===== config.mk =====
export PLATFORM = ihp-sg13g2
export DESIGN_NAME = sort_seq
export DESIGN_NICKNAME = d
export VERILOG_FILES = /design/src/rtl/sort_seq.sv
export SDC_FILE = /design/constraint.sdc
export NUM_CORES = 1
export LEC_CHECK = 0
export BUFFER_PORTS_ARGS = -buffer_cell sg13g2_buf_2
export CORE_UTILIZATION = 40
export CTS_BUF_LIST = sg13g2_buf_4 sg13g2_buf_8 sg13g2_buf_16
export DETAILED_ROUTE_END_ITERATION = 12
export MAX_ROUTING_LAYER = Metal4
export PLACE_DENSITY_LB_ADDON = 0.12
export SETUP_SLACK_MARGIN = 0.3
export SLEW_MARGIN = 0
export SYNTH_ARGS = -nofsm -noshare
export SYNTH_HDL_FRONTEND = slang
export SYNTH_SLANG_ARGS = --single-unit

===== constraint.sdc =====
create_clock -name clk -period 2.8 [get_ports clk]
set_clock_uncertainty 0.2 [all_clocks]
set_input_delay 0 -clock clk [delete_from_list [all_inputs] [get_ports clk]]
set_output_delay 0 -clock clk [all_outputs]
set_load 0.03 [all_outputs]

===== src/rtl/sort_seq.sv =====
// Sequential ascending sort of K signed words via one time-shared comparator.
// Latency: first output (K-1)^2+1 cycles after the last input accept.
// Backpressure: in_ready only in LOAD; DRAIN holds out_data/out_last while out_ready is low.

module comparator_lt #(
    parameter int N = 32
) (
    input  logic [N-1:0] a,
    input  logic [N-1:0] b,
    output logic         lt
);
    assign lt = $signed(a) < $signed(b);
endmodule

module sort_seq #(
    parameter int N = 32,
    parameter int K = 4
) (
    input  logic                    clk,
    input  logic                    rst,
    input  logic                    in_valid,
    output logic                    in_ready,
    input  logic [N-1:0]            in_data,
    output logic                    out_valid,
    input  logic                    out_ready,
    output logic [N-1:0]            out_data,
    output logic                    out_last,
    output logic                    busy,
    output logic [$clog2(K*K):0]    swap_count
);
    localparam int IW = (K > 2) ? $clog2(K) : 1;
    localparam int SW = $clog2(K*K) + 1;
    localparam logic [IW-1:0] LAST_W = IW'(K-1);
    localparam logic [IW-1:0] LAST_I = IW'(K-2);

    typedef enum logic [1:0] {S_LOAD, S_SORT, S_DRAIN} state_t;

    state_t          state, state_nx;
    logic [N-1:0]    sbuf [K];
    logic [IW-1:0]   wr, idx, pass, rd;
    logic [IW-1:0]   idx_p1;
    logic            lt;

    assign idx_p1 = idx + IW'(1);

    comparator_lt #(.N(N)) u_cmp (
        .a  (sbuf[idx_p1]),
        .b  (sbuf[idx]),
        .lt (lt)
    );

    always_ff @(posedge clk or negedge rst) begin
        if (!rst) state <= S_LOAD;
        else      state <= state_nx;
    end

    // Outputs depend only on registered state; handshakes only steer next state.
    always_comb begin
        state_nx  = state;
        in_ready  = 1'b0;
        out_valid = 1'b0;
        out_data  = '0;
        out_last  = 1'b0;
        busy      = 1'b0;
        case (state)
            S_LOAD: begin
                in_ready = 1'b1;
                if (in_valid && wr == LAST_W) state_nx = S_SORT;
            end
            S_SORT: begin
                busy = 1'b1;
                if (idx == LAST_I && pass == LAST_I) state_nx = S_DRAIN;
            end
            S_DRAIN: begin
                out_valid = 1'b1;
                out_data  = sbuf[rd];
                out_last  = (rd == LAST_W);
                if (out_ready && rd == LAST_W) state_nx = S_LOAD;
            end
            default: state_nx = S_LOAD;
        endcase
    end

    always_ff @(posedge clk or negedge rst) begin
        if (!rst) begin
            for (int i = 0; i < K; i++) sbuf[i] <= '0;
            wr         <= '0;
            idx        <= '0;
            pass       <= '0;
            rd         <= '0;
            swap_count <= '0;
        end else begin
            case (state)
                S_LOAD: begin
                    if (in_valid) begin
                        sbuf[wr] <= in_data;
                        if (wr == LAST_W) begin
                            wr         <= '0;
                            idx        <= '0;
                            pass       <= '0;
                            swap_count <= '0;
                        end else begin
                            wr <= wr + IW'(1);
                        end
                    end
                end
                S_SORT: begin
                    // Strict less-than keeps equal words in arrival order.
                    if (lt) begin
                        sbuf[idx]    <= sbuf[idx_p1];
                        sbuf[idx_p1] <= sbuf[idx];
                        swap_count   <= swap_count + SW'(1);
                    end
                    if (idx == LAST_I) begin
                        idx <= '0;
                        if (pass == LAST_I) begin
                            pass <= '0;
                            rd   <= '0;
                        end else begin
                            pass <= pass + IW'(1);
                        end
                    end else begin
                        idx <= idx_p1;
                    end
                end
                S_DRAIN: begin
                    if (out_ready) begin
                        if (rd == LAST_W) begin
                            rd <= '0;
                            wr <= '0;
                        end else begin
                            rd <= rd + IW'(1);
                        end
                    end
                end
                default: ;
            endcase
        end
    end
endmodule

; ---- Word-level counts from Yosys, hierarchy flattened
; Cells that the tools add are included.
[totals]
reg_bits = 143
output_inout_bits = 41
wordCells = 111
[classes]
add_sub_neg = 5
order_cmp = 8
eq_ne = 16
mux = 51
bitwise = 4
reduce_logical = 17
[ops]
columns = cell, n
row1 = 128-bit bitwise mux, 3
row2 = 32-bit two-way mux, 10
row3 = 128-bit two-way mux, 2
row4 = 128-bit one-hot mux with 2 select lines, 1
row5 = 32-bit binary-select mux with 2-bit select, 3
row6 = 32-bit demux with 2-bit select, 3
row7 = 32-bit less-than comparator, 1
row8 = 2-bit two-way mux, 16
row9 = 2-bit inequality test (second input constant), 10
row10 = 2-bit one-hot mux with 2 select lines, 4
row11 = 4-bit AND reduction, 4
row12 = 5-bit two-way mux, 3
row13 = 3-bit greater-or-equal comparator (second input constant), 4
row14 = 2-bit inverter with 3-bit output, 4
row15 = 2-bit equality test (second input constant), 5
row16 = 5-bit one-hot mux with 2 select lines, 1
row17 = 3-bit by 1-bit less-than comparator with 1-bit output (second input constant), 3
row18 = 3-bit AND reduction, 3
row19 = 2-bit by 1-bit adder with 2-bit output (second input constant), 4
row20 = 1-bit logical AND, 6
row21 = 2-bit one-hot mux with 3 select lines, 1
row22 = 2-bit nonzero test, 3
row23 = 5-bit by 1-bit adder with 5-bit output (second input constant), 1
row24 = 1-bit two-way mux, 4
row25 = other kinds (2), 2

; ---- Logic depth before layout (Yosys ltp)
; Gate-level depths: netlist of the first run.
[depth]
word_depth = 9
mapped_depth = 19
mapped_depth_nobuf = 11

; ---- By module
; From an unflattened synthesis of the first run, not the netlist that was laid out.
[unflattened]
cells_unflattened = 1327
area_unflattened_um2 = 21855.1
[by_module_without_submodules]
columns = module, n_inst, cells_per_inst, area_per_inst_um2, seq_area_each_um2
row1 = sort_seq, 1, 1199, 20594.2, 7005.4
row2 = comparator_lt, 1, 128, 1260.9, 0.0

; ---- Least setup slack after synthesis of the first run
; OpenSTA, ideal clock, no wires.
[synth_timing]
kind = reg-to-reg
startpoint = register idx[0]
endpoint = register sbuf[35] (netlist name)
setup_ns = 0.122
t_arrival_ns = 2.131
slack_ns = 0.347
stages_incl_launch_ff = 19
n_path_buf = 7
synth_period_minus_slack_ns = 2.453
cell_sequence = dfrbpq_1 -> buf_8 -> buf_16 -> xor2_1 -> buf_4 -> mux2_1 -> xnor2_1 -> nand2_1 -> a221oi_1 -> or3_1 -> a221oi_1 -> nand4_1 -> buf_4 -> a221oi_1 -> buf_4 -> nor2b_2 -> buf_8 -> buf_16 -> mux2_1
[synth_between]
elab_chain_len = 9
elab_cells_between_ends = 26
cone_classes = add/sub (1) / order compare (5) / eq/ne (1) / mux (14) / bitwise (2) / reduce/logical (3)
[synth_rtl]
columns = item, line
row1 = start: declaration, 40  ; logic [IW-1:0] wr, idx, pass, rd;
row2 = start signal: assignment, 123  ; idx <= idx_p1;
row3 = "parallel branches: the longest is 9 deep, another holds 32-bit less-than comparator", --
row4 = end signal: indexed assignment, 96  ; sbuf[wr] <= in_data;
row5 = end signal: indexed assignment, 110  ; sbuf[idx] <= sbuf[idx_p1];
row6 = end signal: indexed assignment, 111  ; sbuf[idx_p1] <= sbuf[idx];
row7 = end: declaration, 39  ; logic [N-1:0] sbuf [K];
; Parallel ways; which one is timed is not known. The select of a mux whose other input is x is not followed.
; A chain may end at the register's enable or synchronous reset.

; ---- Worst setup path in the final report of the first run
[layout_timing]
startpoint = register idx[1]
endpoint = register sbuf[66] (netlist name)
; Same word-level chain as after synthesis.

==> impl_metrics.csv, run 1 <==
group,metric,value,unit
outcome,status,"complete, but fails checks",
outcome,violations,"fanout limit, setup timing",
timing,worst_slew_pin_slew,521,ps
timing,fin_crit_sh,100,%
critical_path,worstSetupStartpointType,"flip-flop",
cells_and_area,n_fill_cell,3453,
timing,setup_viol,7,
pwr,power_leakage,2050,nW
timing,drv_fanout,1,
cells_and_area,nets,1846,
routing,wl,61.5,mm
floorplan,rows,63,
critical_path,path_cells,"buf_8 > and2_2 > nand3b_1 > nand3_1 > buf_4 > o21ai_1 > a221oi_1 > or3_1 > a221oi_1 > buf_2 > nand4_1 > buf_4 > a221oi_1 > buf_2 > nor2b_2 > buf_8 > buf_8 > mux2_1",
logic_synthesis,ys_warn_count,1,
cts,clockRootBuffer,"buf_8",
cells_and_area,final_cell_area,26700,um2
routing,postRouteAntennaNets,0,
critical_path,max_stage_delay,200,ps
logic_synthesis,syn_nets,1623,
logic_synthesis,synthDistinctLibCells,36,
timing,slew_headroom,79.2,%
logic_synthesis,avgSynthCellArea,14.5,um2
floorplan,n_tap_cell,0,
logic_synthesis,syn_inst,1587,
timing,fin_crit,2810,ps
placement,place_area,24000,um2
routing,via_per_inst,6.71,
routing,drtIter0Drc,681,
floorplan,core,56900,um2
logic_synthesis,yosys.area.top_type,"dfrbpq_1",
timing,timing.fmax,356,MHz
global_route,gr-usage-all-layers,14.5,%
critical_path,path_class,"flip-flop to flip-flop",
critical_path,endpoint_kind,"flip-flop",
logic_synthesis,synth_seq_cells,143,
routing,wl_metal3,29.3,mm
hold_path,hp-class,"primary input to asynchronous set/reset pin",
routing,firstDrtPassIters,4,
floorplan,die_h,275,um
logic_synthesis,synth_top_flop_cell,"dfrbpq_1",
cts,cts_max_level,5,
cells_and_area,area_growth,16.4,%
floorplan,dieArea,75400,um2
cts,cts_tree,"built",
routing,wl_metal4,1.80,mm
placement,dp_hpwl,47.1,mm
global_route,grt_max_degree,17,
cells_and_area,drive_gt1_share,13.9,%
cells_and_area,seq_area,7010,um2
cells_and_area,multi_input_area,13000,um2
timing,layout_setup_ws,-9.29,ps
global_route,antenna_found_initial,0,
routing,vias,12200,
cells_and_area,post-route-util,46.9,%
cells_and_area,num_antenna_cells,0,
critical_path,crit_fanout,6,
timing,hold_viol,0,
floorplan,start_util,40.3,%
logic_synthesis,yosysTopAreaCellShare,30.5,%
floorplan,die_w,275,um
routing,wl_per_cell,33.7,um
logic_synthesis,synth_area,23000,um2
global_route,grt_pass1_vias,12700,
placement,gp_congestion,0.579,
run,drv_cap,0,
cells_and_area,final_common_cell,"buf_1",
critical_path,critical_path.slowest_cell,"dfrbpq_2",
routing,drc_errors,0,
timing,drv_slew,0,
floorplan,ios,77,
global_route,grt_pass1_wl,92.6,mm
placement,numPortBuffers,76,
cts,clock_path_buffers,3,
logic_synthesis,seq_area_frac_synth,30.5,%
pwr,ir_drop,0.0201,V
cts,cts.sinks,143,
timing,fin_hold_ws,69.0,ps
routing,metal2Wirelength,30.4,mm
critical_path,required,2850,ps
cts,clk_latency,380,ps
timing,rsz0062_at_grt,"true",
cts,cts_made_buffers,49,
cells_and_area,layout_common_cells,"buf_1 (201), a22oi_1 (175), nand2_1 (145)",
pwr,power,0.0170,W
pwr,power_density,638,nW/um2
critical_path,arrival,2860,ps
cts,clk_pin_slew_worst_paths,30,ps
global_route,grt_overflow,0,
logic_synthesis,synth_area_leaders,"dfrbpq_1 (31%), mux2_1 (9.5%), a22oi_1 (8.3%)",
[power by group]
group	switching, W	internal (W)
Combinational	0.00446	0.00519
Clock	0.000832	0.00171
Sequential	0.000829	0.00402
Total	0.00612	0.0109
[stage by stage]
step	worst slack (ps)	instances	setup TNS, ps
CTS	-46.6	1820	-2000
finish	-9.29	1823	-34.8
global route	-211	1823	-23180
global placement	-84.6	1713	-3460
detailed placement	-146	1713	-13120
floorplan	347	1587	0
[logic make-up (layout without fill, tap and decap cells)]
| group | count (synthesis) | in the layout | share of synthesized area [%] |
|---|---|---|---|
| compound gates | 389 | 389 | 17.8 |
| xor+xnor | 36 | 36 | 2.28 |
| buf+inv | 336 | 572 | 13.3 |
| flops | 143 | 143 | 30.5 |
| mux | 161 | 161 | 16.3 |
| simple gates | 522 | 522 | 19.8 |
[critical path, delay by kind of cell (launching register included)]
family	cells	cell delay, ps
compound gates	4	540
buf+inv	7	840
flops	1	200
mux	1	160
simple gates	6	760
[metal layers]
layer / up-vias / GRT usage, % / part of all wire, %
Metal5: - / - / 0
Metal1: 6095 / - / -
Metal4: 0 / 0.255 / 2.9
Metal3: 281 / 18.0 / 48
Metal2: 5858 / 24.3 / 49
[layout make-up]
| class | count | area share, % |
|---|---|---|
| clock inverters | 15 | 0.306 |
| inverters | 86 | 1.78 |
| clock buffers | 49 | 5.63 |
| flip-flops and latches | 143 | 26.2 |
| repair buffers | 422 | 17.6 |
| multi-input cells | 1108 | 48.5 |
[synth_stat cells, drive strengths merged (30+ instances only)]
| master | number |
|---|---|
| nand3 | 68 |
| mux4 | 41 |
| nand2 | 146 |
| a21oi | 41 |
| nor2 | 40 |
| inv | 86 |
| and2 | 48 |
| nand2b | 56 |
| dfrbpq | 143 |
| buf | 250 |
| o21ai | 110 |
| nor2b | 91 |
| mux2 | 120 |
| xnor2 | 30 |
| a21o | 54 |
| a22oi | 175 |
[final timing paths]
path	cells past startpoint	start	endpoint	slack, ps
max in group asynchronous	5	rst	sbuf[42]	1520
min	2	rst	sbuf[56]	70
max reg2reg	18	idx[1]	sbuf[66]	-9
min reg2reg	2	swap_count[3]	swap_count[3]	130
min in group clk	5	out_ready	state[1]	70
max	18	idx[1]	sbuf[66]	-9
[state kept, by name (all words and copies together) (netlist names)]
signal,count
idx,2
state,2
sbuf,128
rd,2
wr,2
pass,2
swap_count,5
[repair_timing]
action,4_1_cts,5_1_grt
setup endpoints to repair,133,133
setup buffers,7,3
endpoints found under the hold margin,162,0
hold buffers,36,0
pin swaps,8,24
resized for setup,24,43
Note: power is estimated with default switching activity, not from simulation.
==> run 2: changes to the inputs <==
--- a/config.mk
+++ b/config.mk
@@ -6,7 +6,7 @@
 export NUM_CORES = 1
 export LEC_CHECK = 0
 export BUFFER_PORTS_ARGS = -buffer_cell sg13g2_buf_2
-export CORE_UTILIZATION = 40
+export CORE_UTILIZATION = 35
 export CTS_BUF_LIST = sg13g2_buf_4 sg13g2_buf_8 sg13g2_buf_16
 export DETAILED_ROUTE_END_ITERATION = 12
 export MAX_ROUTING_LAYER = Metal4
==> constraint.sdc (replaced) <==
create_clock -name clk -period 2.8 [get_ports clk]
set_clock_uncertainty 0.2 [all_clocks]
set_input_delay 0 -clock clk [delete_from_list [all_inputs] [get_ports clk]]
set_output_delay 0 -clock clk [all_outputs]
set_load 0.005 [all_outputs]
==> run 2 against run 1 <==
The run still ends with fanout limit, setup timing unresolved. Global-route usage is 1.0 points lower. Fmax shrank 0.33%. Final area decreased by 1.1%. Count of clock-buffer cells in the layout did not move. First-iteration DRC count up 5.9%. Flip-flop and latch count unchanged. Sequential share of layout area up 0.28 points. Setup slack lost 9.4 ps. Non-clock buffer count fell by 12. Clock power hardly changed. Cell count fell by 0.66%. Combinational power is 3.2% lower. Largest power group unchanged.
==> impl_metrics.csv, run 2 (synthesized netlist as in run 1, its figures left out) <==
group,metric,value,unit
critical_path,reg2reg_slack,-20,ps
pwr,p_clk_share,15.2,%
global_route,grt_max_degree,17,
routing,wl_per_cell,35.0,um
global_route,gr-usage-all-layers,13.5,%
routing,wl_metal3,30.1,mm
cts,cts_made_buffers,49,
timing,slew_headroom,78.2,%
critical_path,r2r.worst_path.cells,19,
global_route,antenna_found_initial,0,
cells_and_area,area_growth,15.1,%
timing,drv_slew,0,
floorplan,n_tap_cell,0,
routing,postRouteAntennaNets,0,
cells_and_area,largest_reg_flops,128,
outcome,violations,"fanout limit, setup timing",
placement,numPortBuffers,76,
cells_and_area,regMostFlops,"sbuf",
critical_path,arrival,2890,ps
critical_path,reg2reg_from,"idx[1]",
pwr,p_int,0.0107,W
timing,layout_setup_ws,-18.7,ps
floorplan,die_h,291,um
critical_path,endpoint_kind,"flip-flop",
cells_and_area,final_common_cell,"buf_1",
pwr,p_sw_share,36.3,%
global_route,grt_pass1_vias,12600,
cts,cts_tree,"built",
cts,clk_latency,390,ps
outcome,status,"complete, but fails checks",
timing,rsz0062_at_grt,"true",
cts,cts.sinks,143,
pwr,seq_power_share,28.9,%
timing,fin_crit_sh,101,%
timing,setup_viol,24,
routing,metal2Wirelength,31.3,mm
floorplan,rows,67,
routing,firstDrtPassIters,5,
critical_path,path_class,"flip-flop to flip-flop",
cells_and_area,nets,1834,
routing,drtIter0Drc,721,
cells_and_area,biggestRegsByFlops,"sbuf: 128 flops, swap_count: 5 flops",
cts,clockRootBuffer,"buf_8",
floorplan,dieArea,84800,um2
timing,drv_fanout,1,
critical_path,crit_fanout,8,
routing,wl_metal4,1.99,mm
run,drv_cap,0,
cells_and_area,drive_gt1_share,12.8,%
timing,worst_slew_pin_slew,547,ps
pwr,power,0.0167,W
hold_path,hp-start,"in_data[29]",
critical_path,worstSetupStartpointType,"flip-flop",
cells_and_area,post-route-util,40.8,%
floorplan,ios,77,
pwr,ir_drop,0.00925,V
timing,fin_crit,2820,ps
timing,hold_viol,0,
global_route,grt_pass1_wl,95.3,mm
routing,vias,12200,
routing,via_per_inst,6.73,
cells_and_area,layout_common_cells,"buf_1 (210), a22oi_1 (175), nand2_1 (145)",
routing,wl,63.4,mm
pwr,p_sw,0.00608,W
timing,timing.fmax,355,MHz
cts,cts_max_level,5,
floorplan,start_util,35.4,%
hold_path,holdPathStages,5,
placement,gp_congestion,0.589,
pwr,power_leakage,2550,nW
routing,drc_errors,0,
timing,setup_tns,-212,ps
critical_path,crit-reg2reg-capture,"sbuf[27]",
hold_path,hold_end,"sbuf[29]",
floorplan,core,64800,um2
placement,dp_hpwl,48.5,mm
critical_path,required,2870,ps
global_route,grt_overflow,0,
hold_path,hp-class,"primary input to flip-flop",
cts,clock_path_buffers,3,
pwr,combPwrFrac,55.9,%
pwr,power_density,633,nW/um2
cts,clk_pin_slew_worst_paths,30,ps
cells_and_area,num_antenna_cells,0,
floorplan,die_w,291,um
## run 2: through the flow
stage,hold slack (ps),instances,worst slack [ps],area (um2)
after floorplan,-103,1587,347,23000
after global placement,11.7,1697,-87.4,23800
after detailed placement,11.0,1697,-127,23800
after CTS,28.7,1809,-28.6,26300
after global routing,44.0,1811,-255,26400
final,71.1,1811,-18.7,26400
## run 2: how the worst max path moves through the flow
stage,start,endpoint,slack (ps)
after floorplan,idx[0],sbuf[35],350
after global placement,idx[0],sbuf[27],-90
after detailed placement,idx[1],sbuf[64],-130
after CTS,idx[0],sbuf[27],-30
after global routing,idx[0],sbuf[27],-260
final,idx[1],sbuf[27],-20
## run 2: what timing repair did
| item | in CTS | in global routing |
|---|---|---|
| resized for setup | 36 | 10 |
| setup endpoints to repair | 133 | 133 |
| cloned | 0 | 0 |
| pin swaps | 18 | 2 |
| endpoints found under the hold margin | 177 | 0 |
| setup buffers | 11 | 2 |
| hold buffers | 37 | 0 |
## run 2: area by class of cell
class / instances / area, um2
multi-input cells: 1108 / 12900
clock inverters: 15 / 81.6
flip-flops and latches: 143 / 7010
clock buffers: 49 / 1500
fillers: 4121 / 38400
repair buffers: 410 / 4430
inverters: 86 / 472
## run 2: power by group through the flow
stage | registers (W) | clock network (W) | logic (W)
after floorplan | 0.00415 | 0 | 0.00722
after global placement | 0.00485 | 0 | 0.00876
after detailed placement | 0.00485 | 0 | 0.00874
after CTS | 0.00483 | 0.00255 | 0.00917
after global routing | 0.00495 | 0.00266 | 0.0101
final | 0.00485 | 0.00254 | 0.00935
## run 2: critical path, cell delays in order (launching register included)
cell and delay (ps):
dfrbpq_2 240, buf_2 150, buf_8 100, buf_1 150, buf_1 200, buf_1 140
nand2_1 60, o21ai_1 50, o21ai_1 90, o21ai_1 110, or2_1 90, nand4_1 150
buf_4 120, a221oi_1 150, buf_2 140, buf_2 90, o21ai_1 80, buf_2 150
buf_8 100, a21o_1 120
## run 2: per-layer routing
layer	global-route usage [%]	part of all wire [%]	up-vias
Metal1	-	-	6075
Metal2	22.8	49	5829
Metal3	16.7	47	293
Metal4	0.192	3.1	0
Metal5	-	0	-
==> run 3: changes to the inputs <==
--- a/config.mk
+++ b/config.mk
@@ -15,4 +15,5 @@
 export SLEW_MARGIN = 0
 export SYNTH_ARGS = -nofsm -noshare
 export SYNTH_HDL_FRONTEND = slang
+export SYNTH_HIERARCHICAL = 1
 export SYNTH_SLANG_ARGS = --single-unit
==> run 3 against run 2 <==
The run ends with fanout limit unresolved. Flip-flop and latch count did not move. Sequential share of layout area barely moved. Global-route usage fell by 0.54 points. Final area fell by 0.13%. First-iteration DRC count fell by 16%. Critical path depth fell by 4. Cell count fell by 13%. Register-to-register slack improved by 160 ps. Wire length fell by 7.0%. Fmax rose by 6.0%. Critical path type unchanged. Largest cell class unchanged. Highest routed layer unchanged.
==> impl_metrics.csv, run 3 <==
group,metric,value,unit
routing,via_per_inst,7.16,
outcome,status,"complete, but fails checks",
pwr,power_density,670,nW/um2
routing,vias,11300,
routing,wl,58.9,mm
run,drv_cap,0,
cts,clockRootBuffer,"buf_8",
critical_path,max_stage_delay,260,ps
timing,slew_headroom,77.1,%
cts,cts_made_buffers,49,
logic_synthesis,synthMostInstantiatedCell,"dfrbpq_1",
outcome,violations,"fanout limit",
routing,drtIter0Drc,607,
placement,dp_hpwl,43.6,mm
critical_path,arrival,2720,ps
cells_and_area,post-route-util,43.1,%
routing,drc_errors,0,
placement,place_area,22900,um2
routing,postRouteAntennaNets,0,
logic_synthesis,synth_area,21900,um2
critical_path,timing.critical_path.buf_inv,4,
cells_and_area,num_antenna_cells,0,
floorplan,ios,77,
critical_path,r2r.worst_path.cells,15,
pwr,seq_power_share,25.4,%
hold_path,hp-start,"out_ready",
critical_path,path_cells,"buf_8 > buf_4 > mux4_1 > nor2b_1 > a221oi_1 > o21ai_1 > a221oi_1 > nor2b_1 > nor4_2 > nand2_1 > a21o_2 > a21oi_2 > buf_16 > buf_16 > mux2_1",
logic_synthesis,syn_nets,1363,
floorplan,die_w,285,um
timing,setup_viol,0,
logic_synthesis,yosysTopAreaCellShare,32.1,%
timing,fin_crit_sh,95.0,%
logic_synthesis,ys_warn_count,4,
cts,clock_path_buffers,3,
placement,dp_slack,-28.1,ps
timing,rsz0062_at_grt,"true",
floorplan,die_h,285,um
hold_path,holdPathStages,5,
cells_and_area,final_cell_area,26400,um2
critical_path,critical_path.slowest_cell,"mux4_1",
cts,cts.sinks,143,
logic_synthesis,synth_top_flop_cell,"dfrbpq_1",
critical_path,reg2reg_slack,140,ps
logic_synthesis,synth_seq_cells,143,
critical_path,crit_family,"compound AO/OA/AOI/OAI gates",
timing,layout_setup_ws,140,ps
cells_and_area,drive_gt1_share,15.1,%
floorplan,core,61300,um2
critical_path,path_class,"flip-flop to flip-flop",
floorplan,n_tap_cell,0,
timing,hold_viol,0,
placement,gp_congestion,0.581,
pwr,p_clk_share,14.3,%
critical_path,crit-reg2reg-capture,"sbuf[102]",
placement,numPortBuffers,76,
critical_path,endpoint_kind,"flip-flop",
pwr,p_int,0.0115,W
critical_path,crit_fanout,8,
routing,wl_per_cell,37.5,um
cts,clk_latency,380,ps
cells_and_area,area_growth,20.8,%
cells_and_area,regMostFlops,"sbuf",
floorplan,dieArea,81200,um2
global_route,grt_pass1_vias,11600,
critical_path,reg2reg_from,"idx[1]",
timing,drv_slew,0,
timing,fin_crit,2660,ps
floorplan,rows,65,
cells_and_area,largest_reg_flops,128,
cells_and_area,biggestRegsByFlops,"sbuf: 128 flops, swap_count: 5 flops",
pwr,ir_drop,0.0123,V
logic_synthesis,seq_area_frac_synth,32.1,%
routing,firstDrtPassIters,5,
cts,cts_tree,"built",
pwr,p_sw_share,35.0,%
pwr,p_sw,0.00619,W
logic_synthesis,avgSynthCellArea,16.5,um2
global_route,grt_pass1_wl,87.6,mm
floorplan,start_util,35.6,%
global_route,antenna_found_initial,0,
critical_path,worstSetupStartpointType,"flip-flop",
logic_synthesis,yosys.area.top_type,"dfrbpq_1",
pwr,combPwrFrac,60.3,%
cts,clk_pin_slew_worst_paths,30,ps
global_route,gr-usage-all-layers,13.0,%
logic_synthesis,synthDistinctLibCells,36,
cells_and_area,nets,1596,
logic_synthesis,syn_inst,1327,
cells_and_area,layout_common_cells,"buf_1 (183), dfrbpq_1 (141), o21ai_1 (132)",
logic_synthesis,synth_commonest_cells,"dfrbpq_1 (143), buf_1 (132), o21ai_1 (132)",
cts,cts_max_level,5,
global_route,grt_max_degree,17,
timing,drv_fanout,1,
hold_path,hp-class,"primary input to flip-flop",
timing,worst_slew_pin_slew,575,ps
hold_path,hold_end,"rd[0]",
critical_path,required,2860,ps
cells_and_area,final_common_cell,"buf_1",
global_route,grt_overflow,0,
pwr,power_leakage,2380,nW
logic_synthesis,synth_area_leaders,"dfrbpq_1 (32%), mux4_1 (16%), mux2_1 (10%)",
timing,timing.fmax,376,MHz
==> run 3: kinds of logic (layout without fill, tap and decap cells) <==
group                     Yosys count  in the layout  share of synthesized area, %
and+or+nand+nor                   393            393                          17.0
AOI/OAI and AO/OA                 313            313                          14.5
buffers and inverters             255            501                          9.99
muxes                             212            212                          25.8
DFF                               143            143                          32.1
xor gates and xnor gates           11             11                         0.731
==> run 3: per-layer routing <==
metal | wire length (um) | track usage (%) | vias to the layer above | part of all wire, %
Metal5 | 0 | - | - | 0
Metal4 | 1620 | 0.153 | 0 | 2.7
Metal3 | 28500 | 16.4 | 252 | 48
Metal2 | 28800 | 21.5 | 5444 | 49
Metal1 | - | - | 5561 | -
==> run 3: through the flow <==
stage | instances | power [W] | hold WS (ps) | TNS, ps
2_1_floorplan | 1327 | 0.0108 | -103 | 0
5_1_grt | 1573 | 0.0186 | 23.5 | 0
3_5_place_dp | 1436 | 0.0134 | 19.7 | -545
4_1_cts | 1552 | 0.0164 | 7.88 | 0
6_report | 1573 | 0.0177 | 34.5 | 0
3_3_place_gp | 1436 | 0.0134 | 10.3 | 0
==> run 3: power groups by stage <==
stage / Clock, W / Sequential (W) / Combinational (W)
after floorplan: 0 / 0.00403 / 0.00673
after global placement: 0 / 0.00451 / 0.00889
after detailed placement: 0 / 0.00451 / 0.00888
after CTS: 0.00254 / 0.00449 / 0.00937
after global routing: 0.00265 / 0.00459 / 0.0114
final: 0.00253 / 0.00450 / 0.0107
==> run 3: worst max path at each step <==
stage,slack (ps),to,start,cells after the start
3_5_place_dp,-30,sbuf[75],idx[1],16
2_1_floorplan,300,sbuf[102],idx[0],17
4_1_cts,140,sbuf[79],idx[1],16
3_3_place_gp,40,sbuf[10],idx[1],16
6_report,140,sbuf[102],idx[1],15
5_1_grt,20,sbuf[88],idx[1],17
==> run 3: layout make-up <==
cell class | count | area [um2]
clock buffer | 49 | 1500
clock inverter | 15 | 81.6
fill | 3666 | 34900
inverter | 51 | 283
multi-input combinational | 929 | 12700
sequential | 143 | 7010
timing repair buffer | 386 | 4800
==> run 3: repair_timing <==
| item | 4_1_cts | 5_1_grt |
|---|---|---|
| endpoints found under the hold margin | 165 | 0 |
| setup buffers | 16 | 21 |
| endpoints found under the setup margin | 133 | 133 |
| hold buffers | 36 | 0 |
| pin swaps | 14 | 42 |
| gates resized for setup | 44 | 61 |
==> run 3: tightest hold or removal path, delay by kind of cell <==
kind	cells	cell delay, ps
simple gates	1	40
compound gates	2	100
buf+inv	2	440
